**src/rtl/nn_pkg.sv**
```systemverilog
// nn_pkg: constants and types shared by the weight path.
//   W_WIDTH       bits per weight (one host byte per weight)
//   NUM_WEIGHTS   weights per frame: hn0 w0..w3, hn1 w0..w3, on w0, on w1
//   INIT_WEIGHTS  power-on weight set, byte k at bits [8k+7:8k]; also used
//                 by the top-level f0-pass weight muxes
//   state_t       weight_loader frame state
package nn_pkg;

  localparam int W_WIDTH     = 8;
  localparam int NUM_WEIGHTS = 10;

  // Bytes {1,2,3,4, 1,2,3,4, 1,2}, byte 0 in the least significant position.
  localparam logic [NUM_WEIGHTS*W_WIDTH-1:0] INIT_WEIGHTS = 80'h02010403020104030201;

  typedef enum logic [1:0] {
    IDLE   = 2'd0,
    LOAD   = 2'd1,
    CSUM   = 2'd2,
    COMMIT = 2'd3
  } state_t;

endpackage

```
**src/rtl/pin_sync_edge.sv**
```systemverilog
// pin_sync_edge: brings an asynchronous pin into the clk_i domain through a
// two-flop synchronizer and emits a registered one-cycle pulse per rising edge.
//   clk_i   clock
//   rst_i   asynchronous active-low reset (all flops clear to 0)
//   pin_i   asynchronous pin level
//   edge_o  one-cycle pulse, three clk_i edges after the pin rises
module pin_sync_edge (
  input  logic clk_i,
  input  logic rst_i,
  input  logic pin_i,
  output logic edge_o
);

  logic sync_1;
  logic sync_2;
  logic sync_2_d;

  always_ff @(posedge clk_i or negedge rst_i) begin
    if (!rst_i) begin
      sync_1   <= 1'b0;
      sync_2   <= 1'b0;
      sync_2_d <= 1'b0;
      edge_o   <= 1'b0;
    end else begin
      sync_1   <= pin_i;
      sync_2   <= sync_1;
      sync_2_d <= sync_2;
      // Registered so that edge_o is a clean flop output.
      edge_o   <= sync_2 & ~sync_2_d;
    end
  end

endmodule

```
**src/rtl/weight_loader.sv**
```systemverilog
// weight_loader: byte-serial host loader for the network weight registers.
// A start rise opens a frame, each strobe rise presents one byte on data_i,
// the byte after the last weight is a mod-256 checksum. A matching checksum
// commits the whole shadow copy to weights_o in one cycle; a mismatch sets
// err_o and leaves weights_o alone.
//
// Handshake: the host raises strobe_i with data_i already stable and keeps
// data_i stable until it observes ack_o toggle. ack_o toggles exactly once
// per accepted byte (weights and checksum); ignored strobes get no toggle.
// The host must wait at least 8 cycles after seeing the toggle before the
// next strobe rise.
//
// Ports:
//   clk_i, rst_i      clock, asynchronous active-low reset
//   en_i              enable; while low, detected edges are dropped, state held
//   start_i           asynchronous frame start pin (rising edge)
//   strobe_i          asynchronous data strobe pin (rising edge)
//   data_i            host byte
//   ack_o             toggle acknowledge
//   weights_o         committed weights, byte k at bits [8k+7:8k]
//   weights_valid_o   a frame has committed since reset
//   busy_o            frame in progress (LOAD, CSUM, COMMIT)
//   done_o            one-cycle commit pulse
//   err_o             sticky checksum failure, cleared by the next frame start
//   state_o           current frame state, for observation
module weight_loader
  import nn_pkg::*;
#(
  parameter int NUM_WEIGHTS = nn_pkg::NUM_WEIGHTS,
  parameter int W_WIDTH     = nn_pkg::W_WIDTH
) (
  input  logic                           clk_i,
  input  logic                           rst_i,
  input  logic                           en_i,
  input  logic                           start_i,
  input  logic                           strobe_i,
  input  logic [W_WIDTH-1:0]             data_i,
  output logic                           ack_o,
  output logic [NUM_WEIGHTS*W_WIDTH-1:0] weights_o,
  output logic                           weights_valid_o,
  output logic                           busy_o,
  output logic                           done_o,
  output logic                           err_o,
  output state_t                         state_o
);

  localparam int WB    = NUM_WEIGHTS * W_WIDTH;
  localparam int CNT_W = $clog2(NUM_WEIGHTS + 1);
  localparam logic [CNT_W-1:0] LAST_IDX = CNT_W'(NUM_WEIGHTS - 1);

  logic               start_e;
  logic               strobe_e;
  state_t             state;
  state_t             next_state;
  logic [CNT_W-1:0]   cnt;
  logic [W_WIDTH-1:0] sum;
  logic [W_WIDTH-1:0] shadow [NUM_WEIGHTS];

  pin_sync_edge u_start_sync (
    .clk_i  (clk_i),
    .rst_i  (rst_i),
    .pin_i  (start_i),
    .edge_o (start_e)
  );

  pin_sync_edge u_strobe_sync (
    .clk_i  (clk_i),
    .rst_i  (rst_i),
    .pin_i  (strobe_i),
    .edge_o (strobe_e)
  );

  assign state_o = state;

  // Start always takes priority over a coincident strobe, so a byte arriving
  // with a start edge is discarded.
  always_comb begin
    next_state = state;
    unique case (state)
      IDLE: begin
        if (start_e) next_state = LOAD;
      end
      LOAD: begin
        if (start_e)                           next_state = LOAD;
        else if (strobe_e && (cnt == LAST_IDX)) next_state = CSUM;
      end
      CSUM: begin
        if (start_e)       next_state = LOAD;
        else if (strobe_e) next_state = (data_i == sum) ? COMMIT : IDLE;
      end
      COMMIT: begin
        next_state = IDLE;
      end
      default: next_state = IDLE;
    endcase
  end

  always_ff @(posedge clk_i or negedge rst_i) begin
    if (!rst_i) begin
      state           <= IDLE;
      cnt             <= '0;
      sum             <= '0;
      ack_o           <= 1'b0;
      weights_o       <= WB'(INIT_WEIGHTS);
      weights_valid_o <= 1'b0;
      busy_o          <= 1'b0;
      done_o          <= 1'b0;
      err_o           <= 1'b0;
      for (int k = 0; k < NUM_WEIGHTS; k++) shadow[k] <= '0;
    end else begin
      done_o <= 1'b0;
      if (en_i) begin
        state <= next_state;
        // Derived from next_state so busy_o drops in the same cycle done_o rises.
        busy_o <= (next_state != IDLE);
        unique case (state)
          IDLE: begin
            if (start_e) begin
              err_o <= 1'b0;
              cnt   <= '0;
              sum   <= '0;
              for (int k = 0; k < NUM_WEIGHTS; k++) shadow[k] <= '0;
            end
          end
          LOAD, CSUM: begin
            if (start_e) begin
              cnt <= '0;
              sum <= '0;
              for (int k = 0; k < NUM_WEIGHTS; k++) shadow[k] <= '0;
            end else if (strobe_e) begin
              ack_o <= ~ack_o;
              if (state == LOAD) begin
                for (int k = 0; k < NUM_WEIGHTS; k++) begin
                  if (cnt == CNT_W'(k)) shadow[k] <= data_i;
                end
                sum <= sum + data_i;
                cnt <= cnt + 1'b1;
              end else if (data_i != sum) begin
                err_o <= 1'b1;
              end
            end
          end
          COMMIT: begin
            for (int k = 0; k < NUM_WEIGHTS; k++) begin
              weights_o[k*W_WIDTH +: W_WIDTH] <= shadow[k];
            end
            weights_valid_o <= 1'b1;
            done_o          <= 1'b1;
          end
          default: ;
        endcase
      end
    end
  end

endmodule

```
**config.mk**
```make
export PLATFORM = asap7
export DESIGN_NAME = weight_loader
export DESIGN_NICKNAME = d
export VERILOG_FILES = /design/src/rtl/nn_pkg.sv /design/src/rtl/pin_sync_edge.sv /design/src/rtl/weight_loader.sv
export SDC_FILE = /design/constraint.sdc
export NUM_CORES = 1
export LEC_CHECK = 0
export BUFFER_PORTS_ARGS = -buffer_cell BUFx4_ASAP7_75t_R
export CORE_MARGIN = 1.2
export CORE_UTILIZATION = 30
export CORNER = BC
export CTS_BUF_LIST = BUFx16f_ASAP7_75t_R
export DETAILED_ROUTE_END_ITERATION = 10
export GPL_TIMING_DRIVEN = 0
export HOLD_SLACK_MARGIN = 15.0
export PLACE_DENSITY = 0.59
export SETUP_SLACK_MARGIN = 20.0
export SYNTH_ARGS = -nofsm -noshare
export SYNTH_HDL_FRONTEND = slang
export SYNTH_SLANG_ARGS = --single-unit
```
**constraint.sdc**
```tcl
# times in ps, capacitances in fF
create_clock -name clk_i -period 260 [get_ports clk_i]
set_input_delay 26 -clock clk_i [delete_from_list [all_inputs] [get_ports clk_i]]
set_output_delay 26 -clock clk_i [all_outputs]
set_load 2 [all_outputs]
```
### Yosys cells after proc, flatten, opt, wreduce, memory -nomap -nowiden

Cells that the tools add are included.

| word-level totals | value |
|---|---|
| input bits | 13 |
| bits in registers | 187 |

| cells by class | value |
|---|---|
| add/sub/neg operators | 2 |
| equal/unequal tests | 31 |
| reduce and logical (&&, ||, !) cells | 20 |
| muxes and demuxes | 40 |
| bitwise logic cells | 6 |

Operators by type and width:

| cell | number |
|---|---|
| 2-to-1 mux 80 bit | 4 |
| one-hot mux 80 bit (2 select lines) | 1 |
| 2-to-1 mux 8 bit | 14 |
| AND reduction 6 bit | 10 |
| inequality test 3 x 2 -> 1 bit (second input constant) | 11 |
| == test 4 x 3 -> 1 bit (second input constant) | 4 |
| 2-to-1 mux 4 bit | 4 |
| one-hot mux 8 bit (2 select lines) | 1 |
| 2-to-1 mux 2 bit | 6 |
| adder 8 bit | 1 |
| == test 4 x 2 -> 1 bit (second input constant) | 2 |
| == test 4 bit (second input constant) | 2 |
| == test 8 bit | 1 |
| inequality test 8 bit | 1 |
| one-hot mux 2 bit (4 select lines) | 1 |
| one-hot mux 4 bit (2 select lines) | 1 |
| 2-to-1 mux 1 bit | 7 |
| AND reduction 7 bit | 1 |
| inequality test 2 bit (second input constant) | 3 |
| AND reduction 5 bit | 1 |
| adder 4 x 1 -> 4 bit (second input constant) | 1 |
| == test 2 bit (second input constant) | 2 |
| == test 4 x 1 -> 1 bit (second input constant) | 1 |
| logical NOT 4 bit | 1 |
| other kinds (12) | 18 |

### Depth between registers and ports, before layout

Gate-level depths: netlist of the first run.

| depth | value |
|---|---|
| word-level depth | 6 |
| mapped depth | 9 |
| depth with buffers taken out | 6 |

### Modules after synthesis

A second synthesis of the first run with hierarchy kept.

| unflattened totals | value |
|---|---|
| cells, all modules | 827 |
| area total of the unflattened synthesis | 125.096 sq um |

By module, submodules not included:

| module | area each (sq um) | cells an instance | times used | seq. area each (sq um) |
|---|---|---|---|---|
| weight_loader | 121.335 | 809 | 1 | 67.855 |
| pin_sync_edge | 1.881 | 9 | 2 | 1.516 |

### Worst setup path before layout of the first run

No wires, ideal clock.

| timing path | value |
|---|---|
| path type | register to register |
| start | reg cnt[2] |
| end | reg shadow[5] in the netlist's numbering |
| slack | 45.7 ps |
| period minus slack after synthesis | 214.3 ps |
| buffers on the path | 2 |
| stages on the path, launching flop included | 9 |
| arrival time | 199.5 ps |
| path through | DFFASRHQNx1 -> INVx1 -> OR4x1 -> OR3x1 -> AO21x1 -> BUFx3 -> BUFx3 -> NAND2x1 -> OA21x2 |

| between the ends | value |
|---|---|
| cells in the longest elaborated chain, start to end | 3 |

RTL lines:

| what | line | RTL |
|---|---|---|
| start: declaration | weight_loader.sv:55 | `logic [CNT_W-1:0] cnt;` |
| start signal: assignment | weight_loader.sv:137 | `cnt <= cnt + 1'b1;` |
| == test 4 bit | weight_loader.sv:134 | `if (cnt == CNT_W'(k)) shadow[k] <= data_i;` |
| inequality test 3 x 2 -> 1 bit (no line) | -- |  |
| AND reduction 6 bit (no line) | -- |  |
| end signal: indexed assignment | weight_loader.sv:134 |  |
| end: declaration | weight_loader.sv:57 | `logic [W_WIDTH-1:0] shadow [NUM_WEIGHTS];` |

Every way passes these cells.
A chain may end at the register's enable or synchronous reset.

### Worst setup path after layout of the first run

| timing path | value |
|---|---|
| start | reg state[0], in the netlist state_o[0] |
| end | reg shadow[63] in the netlist's numbering |

| between the ends | value |
|---|---|
| cells in the longest elaborated chain, start to end | 4 |
| elaborated cells on any way between the ends | 11 |
| those cells by class | 6 x eq/ne; 1 x mux; 4 x reduce/logical |

RTL lines:

| what | line | RTL |
|---|---|---|
| start: declaration | weight_loader.sv:53 | `state_t state;` |
| start signal: assignment | weight_loader.sv:113 | `state <= next_state;` |
| == test 2 x 1 -> 1 bit / == test 2 bit (equally long branches) | weight_loader.sv:116, weight_loader.sv:132 |  |
| OR reduction 2 bit | weight_loader.sv:116 | `unique case (state)` |
| inequality test 3 x 2 -> 1 bit (no line), or another cell as far along | -- |  |
| AND reduction 6 bit (no line) | -- |  |

Several ways; a longest one is shown, not always the timed one.

==> metrics.csv, run 1 <==
metric;value;unit
drv_cap;0;
finalCritPeriodShare;0.8917;
arrival;265;ps
drt_iter0_drc;189;
hpwl;2.028;mm
cts-root-buf;BUFx16f;
io_buffers;94;
cts_buffers;17;
rsz0062_at_grt;false;
min_period;231.8;ps
timing.final.ws_setup;28.17;ps
cts.sinks;187;
fin_skew;5.479;ps
overflow;0;
htreeDepth;4;
vias;8695;
rows;76;
grt_max_degree;68;
fp.dieH;23.17;um
io_pins;100;
gp_congestion;0.5424;
vias_per_cell;6.403;
synth_area_leaders;DFFASRHQNx1 55%, OA21x2 9.4%, NAND2x1 7.1%;
whs_path_depth;4;
status;complete, no violations;
slowest_stage;DFFASRHQNx1;
cp_cell_sequence;BUFx6f -> OA21x2 -> OR2x2 -> BUFx6f -> OR4x1 -> BUFx3 -> BUFx4f -> OAI21x1 -> OA21x2;
dr.pass1.iters;4;
cts_buffer_depth;2;
layout_common_cells;187 x DFFASRHQNx1, 187 x TIEHIx1, 146 x INVx1;
drt-total-wl;2.838;mm
p_leak;81.29;nW
clkTransAtPathRegs;11;ps
yosys.cell_types.count;38;
wl_m3;1.396;mm
die_x;23.17;um
worstPathRequired;293;ps
synth_seq_cells;187;
synth_area;129.5;sq um
syn_inst;863;
path_depth;9;
fin_nets;1208;
fin_tns_setup;0;ps
crit_buf_inv;4;
vdd_drop_max;7496;uV
ys_warn_count;1;
wl_m2;1.188;mm
post_synth.cell_area_avg;0.1500;sq um
p_per_area;17900;nW/um^2
die-area;537.0;sq um
antenna_cells;0;
worstRegToRegCells;9;
setup_viol_count_final;0;
min_path_type;input port to register;
cts_tree;done;
max_freq;4313;MHz
hold_violations;0;
initial_core_util;0.3050;
start_kind;register;
grt_pass1_vias;7852;
crit_path_max_fanout;10;
dr_wl_m4;206;um
worstSkewPairLatency;51;ps
worst_pin_slew;133.3;ps
critical_path_class;register to register;
drive_gt1_frac;0.3134;
synth-seq-area-share;0.5476;
slew_headroom;0.5834;
cp-end-kind;register;
wl_per_cell;2.090;um
utilization;0.3807;
finalMaxSlewViolations;0;
fill_cells;2120;
area_delta_synth_final;24.81;%
final_antenna_net_count;0;
core;424.4;sq um
pre_cts_ws;31.71;ps
cp_top_family;buffers and inverters;
synth_top_cell_by_area;DFFASRHQNx1;
fin_cells;1358;
grt_pass1_wl;4.390;mm
critical_path.max_stage_delay;42;ps
remaining_drc_errors;0;
ctsResizeCount;0;
post-place-cells;1297;
grt_use_total;0.06530;
netlist.area_leader.share;0.5476;
[sequential cells by signal, summed over array words and instances, names as in the netlist]
register,flops
ack_o,1
busy_o,1
cnt,4
done_o,1
err_o,1
shadow,80
state_o,2
sum,8
u_start_sync.edge_o,1
u_start_sync.sync_1,1
u_start_sync.sync_2,1
u_start_sync.sync_2_d,1
u_strobe_sync.edge_o,1
u_strobe_sync.sync_1,1
u_strobe_sync.sync_2,1
u_strobe_sync.sync_2_d,1
weights_o,80
weights_valid_o,1
[per-stage QoR]
stage / total power [mW] / hold slack, ps / instance area (sq um)
floorplan: 1.631 / 0.2083 / 137.6
global placement: 1.789 / 31.28 / 151.6
detailed placement: 1.796 / 31.05 / 152.3
CTS: 2.911 / 15.71 / 161.5
global route: 2.983 / 17.39 / 161.6
finish: 2.893 / 18.22 / 161.6
[worst register-to-register path, stage delays in order, from the launching register on]
cell,delay (ps)
DFFASRHQNx1,42
BUFx6f,18
OA21x2,21
OR2x2,18
BUFx6f,15
OR4x1,31
BUFx3,23
BUFx4f,23
OAI21x1,8
OA21x2,17
[area by class of cell]
type                            instances  area, sq um  area share
Buffer                                 54        4.505     0.02788
Clock buffer                           17        5.453     0.03375
Clock inverter                         13        1.589    0.009836
Inverter                              147        6.444     0.03988
Multi-Input combinational cell        474        47.57      0.2944
Sequential cell                       187        70.89      0.4387
Tap cell                              152        4.432     0.02743
Tie cell                              187        8.179     0.05062
Timing Repair Buffer                  127        12.51     0.07742
[layer usage]
layer / track usage / share of wire / vias to the layer above
M1: - / - / 3248
M2: 0.1570 / 0.42 / 4963
M3: 0.1296 / 0.49 / 417
M4: 0.02094 / 0.073 / 67
M5: 0.01192 / 0.016 / 0
M6: 0 / 0 / 0
M7: 0 / 0 / -
[cells by family (layout without fill, tap and decap cells)]
logic type | count (synthesis) | count (layout) | share of synthesized area
AO/OA/AOI/OAI | 245 | 245 | 0.2013
buffers and inverters | 201 | 358 | 0.08458
flip-flops | 187 | 187 | 0.5476
other | 1 | 187 | 0.0003379
AND/OR/NAND/NOR | 214 | 214 | 0.1479
XOR/XNOR | 14 | 14 | 0.01734
adder cells (fa/ha/maj) | 1 | 1 | 0.001014
[Yosys cell counts]
master and n:
DFFASRHQNx1 187, INVx1 146, XNOR2x2 13, AO211x2 2, OAI22x1 1, BUFx6f 4, NAND2x1 105, AND3x1 16
AND4x1 6, NOR2x1 24, OA21x2 119, BUFx2 37, OA221x2 1, OA22x2 1, INVx2 1, OA211x2 7
BUFx4f 3, AOI22x1 3, AO22x1 4, AO32x1 9, TIEHIx1 1, AO21x1 58, AO221x1 1, AND3x2 1
OR2x2 4, OR3x1 34, XOR2x2 1, BUFx3 10, AND2x2 13, OR4x1 6, AO31x2 1, MAJx2 1
NOR3x1 2, AND5x1 1, OAI21x1 30, OR5x1 2, AOI21x1 6, OA31x2 2
[power breakdown]
group	switching (mW)	internal [mW]	total (mW)	leakage, nW
clock network	0.476	0.629	1.10	6.41
logic	0.359	0.367	0.726	54.0
registers	0.0982	0.964	1.06	20.9
[final timing paths]
check                                           from                   end  slack [ps]
worst max-delay path                      state_o[0]            shadow[63]          28
worst min-delay path                            en_i            state_o[1]          18
worst max register to register            state_o[0]            shadow[63]          28
worst min register to register  u_strobe_sync.sync_1  u_strobe_sync.sync_2          31
max in group asynchronous                      rst_i         weights_o[17]          77
min in group asynchronous                      rst_i                sum[7]          26
[what timing repair did]
action / 4_1_cts / 5_1_grt
setup buffers: 0 / 1
hold endpoints to repair: 75 / 0
hold buffers: 30 / 0
endpoints found under the setup margin: 0 / 1
No activity file was read; power rests on OpenSTA's default activity.
==> inputs of run 2 (changes only) <==
--- a/config.mk
+++ b/config.mk
@@ -6,14 +6,16 @@
 export NUM_CORES = 1
 export LEC_CHECK = 0
 export BUFFER_PORTS_ARGS = -buffer_cell BUFx4_ASAP7_75t_R
+export CELL_PAD_IN_SITES_DETAIL_PLACEMENT = 0
+export CELL_PAD_IN_SITES_GLOBAL_PLACEMENT = 1
 export CORE_MARGIN = 1.2
-export CORE_UTILIZATION = 30
+export CORE_UTILIZATION = 25
 export CORNER = BC
 export CTS_BUF_LIST = BUFx16f_ASAP7_75t_R
 export DETAILED_ROUTE_END_ITERATION = 10
 export GPL_TIMING_DRIVEN = 0
 export HOLD_SLACK_MARGIN = 15.0
-export PLACE_DENSITY = 0.59
+export PLACE_DENSITY = 0.6
 export SETUP_SLACK_MARGIN = 20.0
 export SYNTH_ARGS = -nofsm -noshare
 export SYNTH_HDL_FRONTEND = slang
==> run 2 against run 1 <==
Net effect: combinational power is 0.8% higher; maximum frequency barely moved; non-clock buffer count increased by 4; critical path type unchanged; largest power group unchanged; clock-buffer cell count is the same.
==> metrics.csv, run 2 (synthesis results as in run 1) <==
metric;value;unit;change
cp_top_family;buffers and inverters;;unchanged
drive_gt1_frac;0.3177;;was 0.3134
swShare;0.3272;;was 0.3225
slowest_stage;DFFASRHQNx1;;unchanged
critical_path_class;register to register;;unchanged
crit_path_max_fanout;10;;unchanged
htreeDepth;4;;unchanged
vias_per_cell;6.345;;was 6.403
drt_iter0_drc;151;;was 189
drt-total-wl;3.038;mm;was 2.838 mm
cellInternalPower;1.970;mW;was 1.960 mW
utilization;0.3220;;was 0.3807
min_path_type;input port to register;;unchanged
p_leak;82.14;nW;was 81.29 nW
worstSkewPairLatency;53;ps;was 51 ps
p_per_area;17890;nW/um^2;was 17900 nW/um^2
final_antenna_net_count;0;;unchanged
slew_headroom;0.5299;;was 0.5834
remaining_drc_errors;0;;unchanged
cts_buffer_depth;2;;unchanged
crit_buf_inv;4;;unchanged
rows;83;;was 76
pwr-share-seq;0.363;;was 0.367
cts_tree;done;;unchanged
critical_path.max_stage_delay;42;ps;about the same
start_kind;register;;unchanged
fp.dieH;25.16;um;was 23.17 um
grt_pass1_vias;8005;;was 7852
grt_use_total;0.05877;;was 0.06530
hpwl;2.145;mm;was 2.028 mm
power_frac_clock;0.387;;was 0.382
rsz0062_at_grt;false;;unchanged
fin_nets;1212;;was 1208
dr.pass1.iters;3;;was 4
power_switching;0.9582;mW;was 0.9330 mW
critPathMostFrequentCell;BUFx6f;;
cts-root-buf;BUFx16f;;unchanged
die-area;632.8;sq um;was 537.0 sq um
cp_cell_sequence;BUFx6f -> OA21x2 -> OR2x2 -> BUFx6f -> OR5x1 -> BUFx6f -> BUFx6f -> OAI21x1 -> OA21x2;;was BUFx6f -> OA21x2 -> OR2x2 -> BUFx6f -> OR4x1 -> BUFx3 -> BUFx4f -> OAI21x1 -> OA21x2
grt_max_degree;62;;was 68
reg_top3;shadow x80, weights_o x80, sum x8;;unchanged
cts.sinks;187;;unchanged
max_freq;4314;MHz;was 4313 MHz
gp_congestion;0.5398;;was 0.5424
fill_cells;2410;;was 2120
grt_pass1_wl;4.655;mm;was 4.390 mm
vias;8743;;was 8695
hold_violations;0;;unchanged
drv_cap;0;;unchanged
layout_common_cells;187 x DFFASRHQNx1, 187 x TIEHIx1, 146 x INVx1;;unchanged
vdd_drop_max;6667;uV;was 7496 uV
worst_pin_slew;150.4;ps;was 133.3 ps
min_period;231.8;ps;about the same
arrival;264;ps;was 265 ps
clkTransAtPathRegs;12;ps;was 11 ps
antenna_cells;0;;unchanged
core;508.3;sq um;was 424.4 sq um
die_x;25.16;um;was 23.17 um
finalMaxSlewViolations;0;;unchanged
wl_per_cell;2.205;um;was 2.090 um
setup_viol_count_final;0;;unchanged
p_comb_frac;0.250;;was 0.251
worstPathRequired;292;ps;was 293 ps
cp-end-kind;register;;unchanged
status;complete, no violations;;unchanged
finalCritPeriodShare;0.8916;;was 0.8917
overflow;0;;unchanged
io_pins;100;;unchanged
io_buffers;94;;unchanged
cts_buffers;17;;unchanged
initial_core_util;0.2547;;was 0.3050
fin_tns_setup;0;ps;unchanged
fin_skew;7.726;ps;was 5.479 ps
area_delta_synth_final;26.43;%;was 24.81%
==> run 2: cell count changes in the layout (fill, tap and decap cells not counted), sizes merged <==
| cell | previous run | this run |
|---|---|---|
| CKINVDC | 2 | 6 |
| BUF | 198 | 202 |
| INV | 158 | 156 |
==> run 2: final cells by class <==
cell class	instances	area, sq um	area share
inverter	147	6.444	0.03937
clock buffer	17	5.453	0.03332
timing repair buffer	131	13.05	0.07973
tie	187	8.179	0.04997
buffer	54	4.549	0.02779
multi-input combinational	474	47.63	0.2910
sequential	187	70.89	0.4331
clock inverter	15	2.639	0.01612
tap	166	4.841	0.02957
==> run 2: final timing paths <==
kind	startpoint	end	slack (ps)	cells after the start
worst max-delay path	state_o[0]	shadow[38]	28	9
worst min-delay path	data_i[0]	shadow[16]	23	4
worst max register to register	state_o[0]	shadow[38]	28	9
worst min register to register	u_strobe_sync.sync_1	u_strobe_sync.sync_2	31	1
max in group asynchronous	rst_i	weights_o[17]	104	6
min in group asynchronous	rst_i	weights_o[57]	24	5
==> run 2: stage by stage <==
stage          instance area [sq um]  power (mW)  setup WS (ps)  cells  hold WS [ps]
6_report                       163.7       2.929          28.19   1378         22.92
5_1_grt                        163.7       3.026          20.33   1378         22.11
4_1_cts                        163.5       2.952          26.11   1377         15.15
3_5_place_dp                   153.0       1.803          29.52   1312         31.22
3_3_place_gp                   152.0       1.796          11.91   1309         31.07
2_1_floorplan                  137.6       1.631          45.75   1049        0.2083
==> run 2: power groups by stage <==
| stage | Combinational, mW | Clock [mW] | Sequential [mW] |
|---|---|---|---|
| after global routing | 0.771 | 1.19 | 1.07 |
| after CTS | 0.735 | 1.15 | 1.06 |
| after floorplan | 0.564 | 0 | 1.07 |
| final | 0.732 | 1.13 | 1.06 |
| after global placement | 0.713 | 0 | 1.08 |
| after detailed placement | 0.722 | 0 | 1.08 |
==> run 2: repair_timing <==
action                                  in CTS  in global routing
resized for setup                            0                  3
endpoints found under the setup margin       0                 16
hold endpoints to repair                    58                  0
hold buffers                                33                  0
setup buffers                                0                  1
==> run 2: worst min-delay path: cells and delay by family <==
kind            cells  cell delay [ps]
compound gates      1               16
buf+inv             3               45
==> run 2: per-layer routing <==
metal / track usage / wire length, um / vias to the layer above
M1: - / - / 3258
M7: 0 / 0 / -
M2: 0.1409 / 1350 / 5073
M6: 0 / 0 / 0
M3: 0.1156 / 1456 / 351
M5: 0.01019 / 47 / 0
M4: 0.02015 / 183 / 61
==> inputs of run 3 (changes only) <==
--- a/config.mk
+++ b/config.mk
@@ -8,7 +8,6 @@
 export BUFFER_PORTS_ARGS = -buffer_cell BUFx4_ASAP7_75t_R
 export CELL_PAD_IN_SITES_DETAIL_PLACEMENT = 0
 export CELL_PAD_IN_SITES_GLOBAL_PLACEMENT = 1
-export CORE_MARGIN = 1.2
 export CORE_UTILIZATION = 25
 export CORNER = BC
 export CTS_BUF_LIST = BUFx16f_ASAP7_75t_R
@@ -16,6 +15,7 @@
 export GPL_TIMING_DRIVEN = 0
 export HOLD_SLACK_MARGIN = 15.0
 export PLACE_DENSITY = 0.6
+export REMOVE_ABC_BUFFERS = 1
 export SETUP_SLACK_MARGIN = 20.0
 export SYNTH_ARGS = -nofsm -noshare
 export SYNTH_HDL_FRONTEND = slang
==> run 3 against run 2 <==
Net effect: first-iteration DRC count is 19% higher; non-clock buffer count down 25; power decreased by 1.4%; clock-buffer cell count is the same; critical path depth fell by 1; clock power about the same; combinational power shrank 3.1%; wire length is 2.5% lower; final cell count decreased by 1.7%; critical path type unchanged; largest cell class unchanged; largest power group unchanged.
==> metrics.csv, run 3 (synthesis results as in run 1) <==
metric;value;unit;change
status;complete, no violations;;unchanged
arrival;275;ps;was 264 ps
hpwl;1.823;mm;was 2.145 mm
antenna_cells;0;;unchanged
cts.sinks;187;;unchanged
whs_path_depth;1;;was 4
use_m3;0.1191;;was 0.1156
io_pins;100;;unchanged
busiest_layer;M2;;unchanged
vias_per_cell;6.254;;was 6.345
m2_usage;0.1363;;was 0.1409
totalPowerFinal;2.886;mW;was 2.929 mW
clkTransAtPathRegs;14;ps;was 12 ps
fin_nets;1189;;was 1212
grt_pass1_vias;7948;;was 8005
core;508.3;sq um;unchanged
overflow;0;;unchanged
fin_area;162.1;sq um;was 163.7 sq um
fp.dieH;24.76;um;was 25.16 um
max_freq;4270;MHz;was 4314 MHz
wl_per_cell;2.187;um;was 2.205 um
rsz0062_at_grt;true;;was false
vias;8474;;was 8743
grt_max_degree;63;;was 62
cts-root-buf;BUFx16f;;unchanged
drv_cap;0;;unchanged
worstSkewPairLatency;60;ps;was 53 ps
worst_pin_slew;204.6;ps;was 150.4 ps
drt_iter0_drc;180;;was 151
hold_violations;0;;unchanged
crit_path_max_fanout;19;;was 10
critical_path_class;register to register;;unchanged
finalCritPeriodShare;0.9008;;was 0.8916
pre_cts_ws;-37.34;ps;was 29.52 ps
io_buffers;99;;was 94
min_path_type;register to register;;was input port to register
worstPathRequired;301;ps;was 292 ps
drive_gt1_frac;0.3095;;was 0.3177
initial_core_util;0.2547;;unchanged
worstRegToRegCells;8;;was 9
cts_buffers;17;;unchanged
dpl-instance-area;150.4;sq um;was 153.0 sq um
area_delta_synth_final;25.22;%;was 26.43%
m4_usage;0.02567;;was 0.02015
final_antenna_net_count;0;;unchanged
setup_viol_count_final;0;;unchanged
p_per_area;17810;nW/um^2;was 17890 nW/um^2
slew_headroom;0.3607;;was 0.5299
finalMaxSlewViolations;0;;unchanged
cp-end-kind;register;;unchanged
die_x;24.76;um;was 25.16 um
vdd_drop_max;5305;uV;was 6667 uV
p_leak;82.39;nW;was 82.14 nW
remaining_drc_errors;0;;unchanged
grt_use_total;0.06054;;was 0.05877
layout_common_cells;187 x DFFASRHQNx1, 187 x TIEHIx1, 149 x INVx1;;was 187 x DFFASRHQNx1, 187 x TIEHIx1, 146 x INVx1
dr.pass1.iters;3;;unchanged
gp_congestion;0.5126;;was 0.5398
fin_skew;17.21;ps;was 7.726 ps
htreeDepth;4;;unchanged
rows;83;;unchanged
start_kind;register;;unchanged
cts_tree;done;;unchanged
grt_pass1_wl;4.497;mm;was 4.655 mm
drt-total-wl;2.963;mm;was 3.038 mm
min_period;234.2;ps;was 231.8 ps
reg_top3;shadow x80, weights_o x80, sum x8;;unchanged
die-area;612.8;sq um;was 632.8 sq um
cts_buffer_depth;2;;unchanged
timing.final.ws_setup;25.80;ps;was 28.19 ps
## run 3: timing repair
item,4_1_cts,5_1_grt
cloned,2,2
endpoints found under the setup margin,125,97
endpoints found under the hold margin,92,6
hold buffers,29,6
setup buffers,6,11
pin swaps,0,4
resized for setup,12,4
## run 3: cell type report
class                   instances  area, sq um
tie cells                     187        8.179
inverters                     147        6.488
repair inverters                1      0.05832
repair buffers                160        17.00
flip-flops and latches        187        70.89
well taps                     166        4.841
multi-input cells             475        48.13
fillers                      2351        346.2
clock inverters                15        1.064
clock buffers                  17        5.453
## run 3: worst paths after layout
| kind | start | to | slack [ps] |
|---|---|---|---|
| max reg2reg | state_o[0] | sum[7] | 26 |
| max | state_o[0] | sum[7] | 26 |
| min | u_start_sync.sync_1 | u_start_sync.sync_2 | 15 |
| min reg2reg | u_start_sync.sync_1 | u_start_sync.sync_2 | 15 |
| min in group asynchronous | rst_i | weights_o[57] | 21 |
| max in group asynchronous | rst_i | weights_o[41] | 84 |
## run 3: metal layers
metal | share of wire | wire length (um) | vias to the layer above
M6 | 0 | 0 | 0
M3 | 0.49 | 1462 | 323
M2 | 0.42 | 1234 | 4865
M7 | 0 | 0 | -
M1 | - | - | 3213
M4 | 0.068 | 201 | 73
M5 | 0.022 | 64 | 0
## run 3: stage by stage
step,TNS (ps),hold WS (ps),std cells,util
floorplan,-24945,0.2083,995,-
global placement,-39418,31.26,1260,0.2913
detailed placement,-2106,31.39,1267,0.2958
CTS,0,17.21,1336,0.3153
global route,0,16.05,1355,0.3189
finish,0,15.31,1355,0.3189
## run 3: worst max-delay path: stages (launching register included)
cell         delay [ps]
DFFASRHQNx1          49
BUFx3                20
BUFx3                15
XOR2x2               38
AND2x4               29
AND2x2               27
AND3x1               19
OA21x2               16
OR3x1                11
## run 3: where the power goes
part           leakage (nW)  switching (mW)  internal [mW]
clock                  6.25           0.473          0.628
combinational          55.2           0.343          0.365
sequential             20.9           0.112          0.964
total                  82.4           0.929           1.96
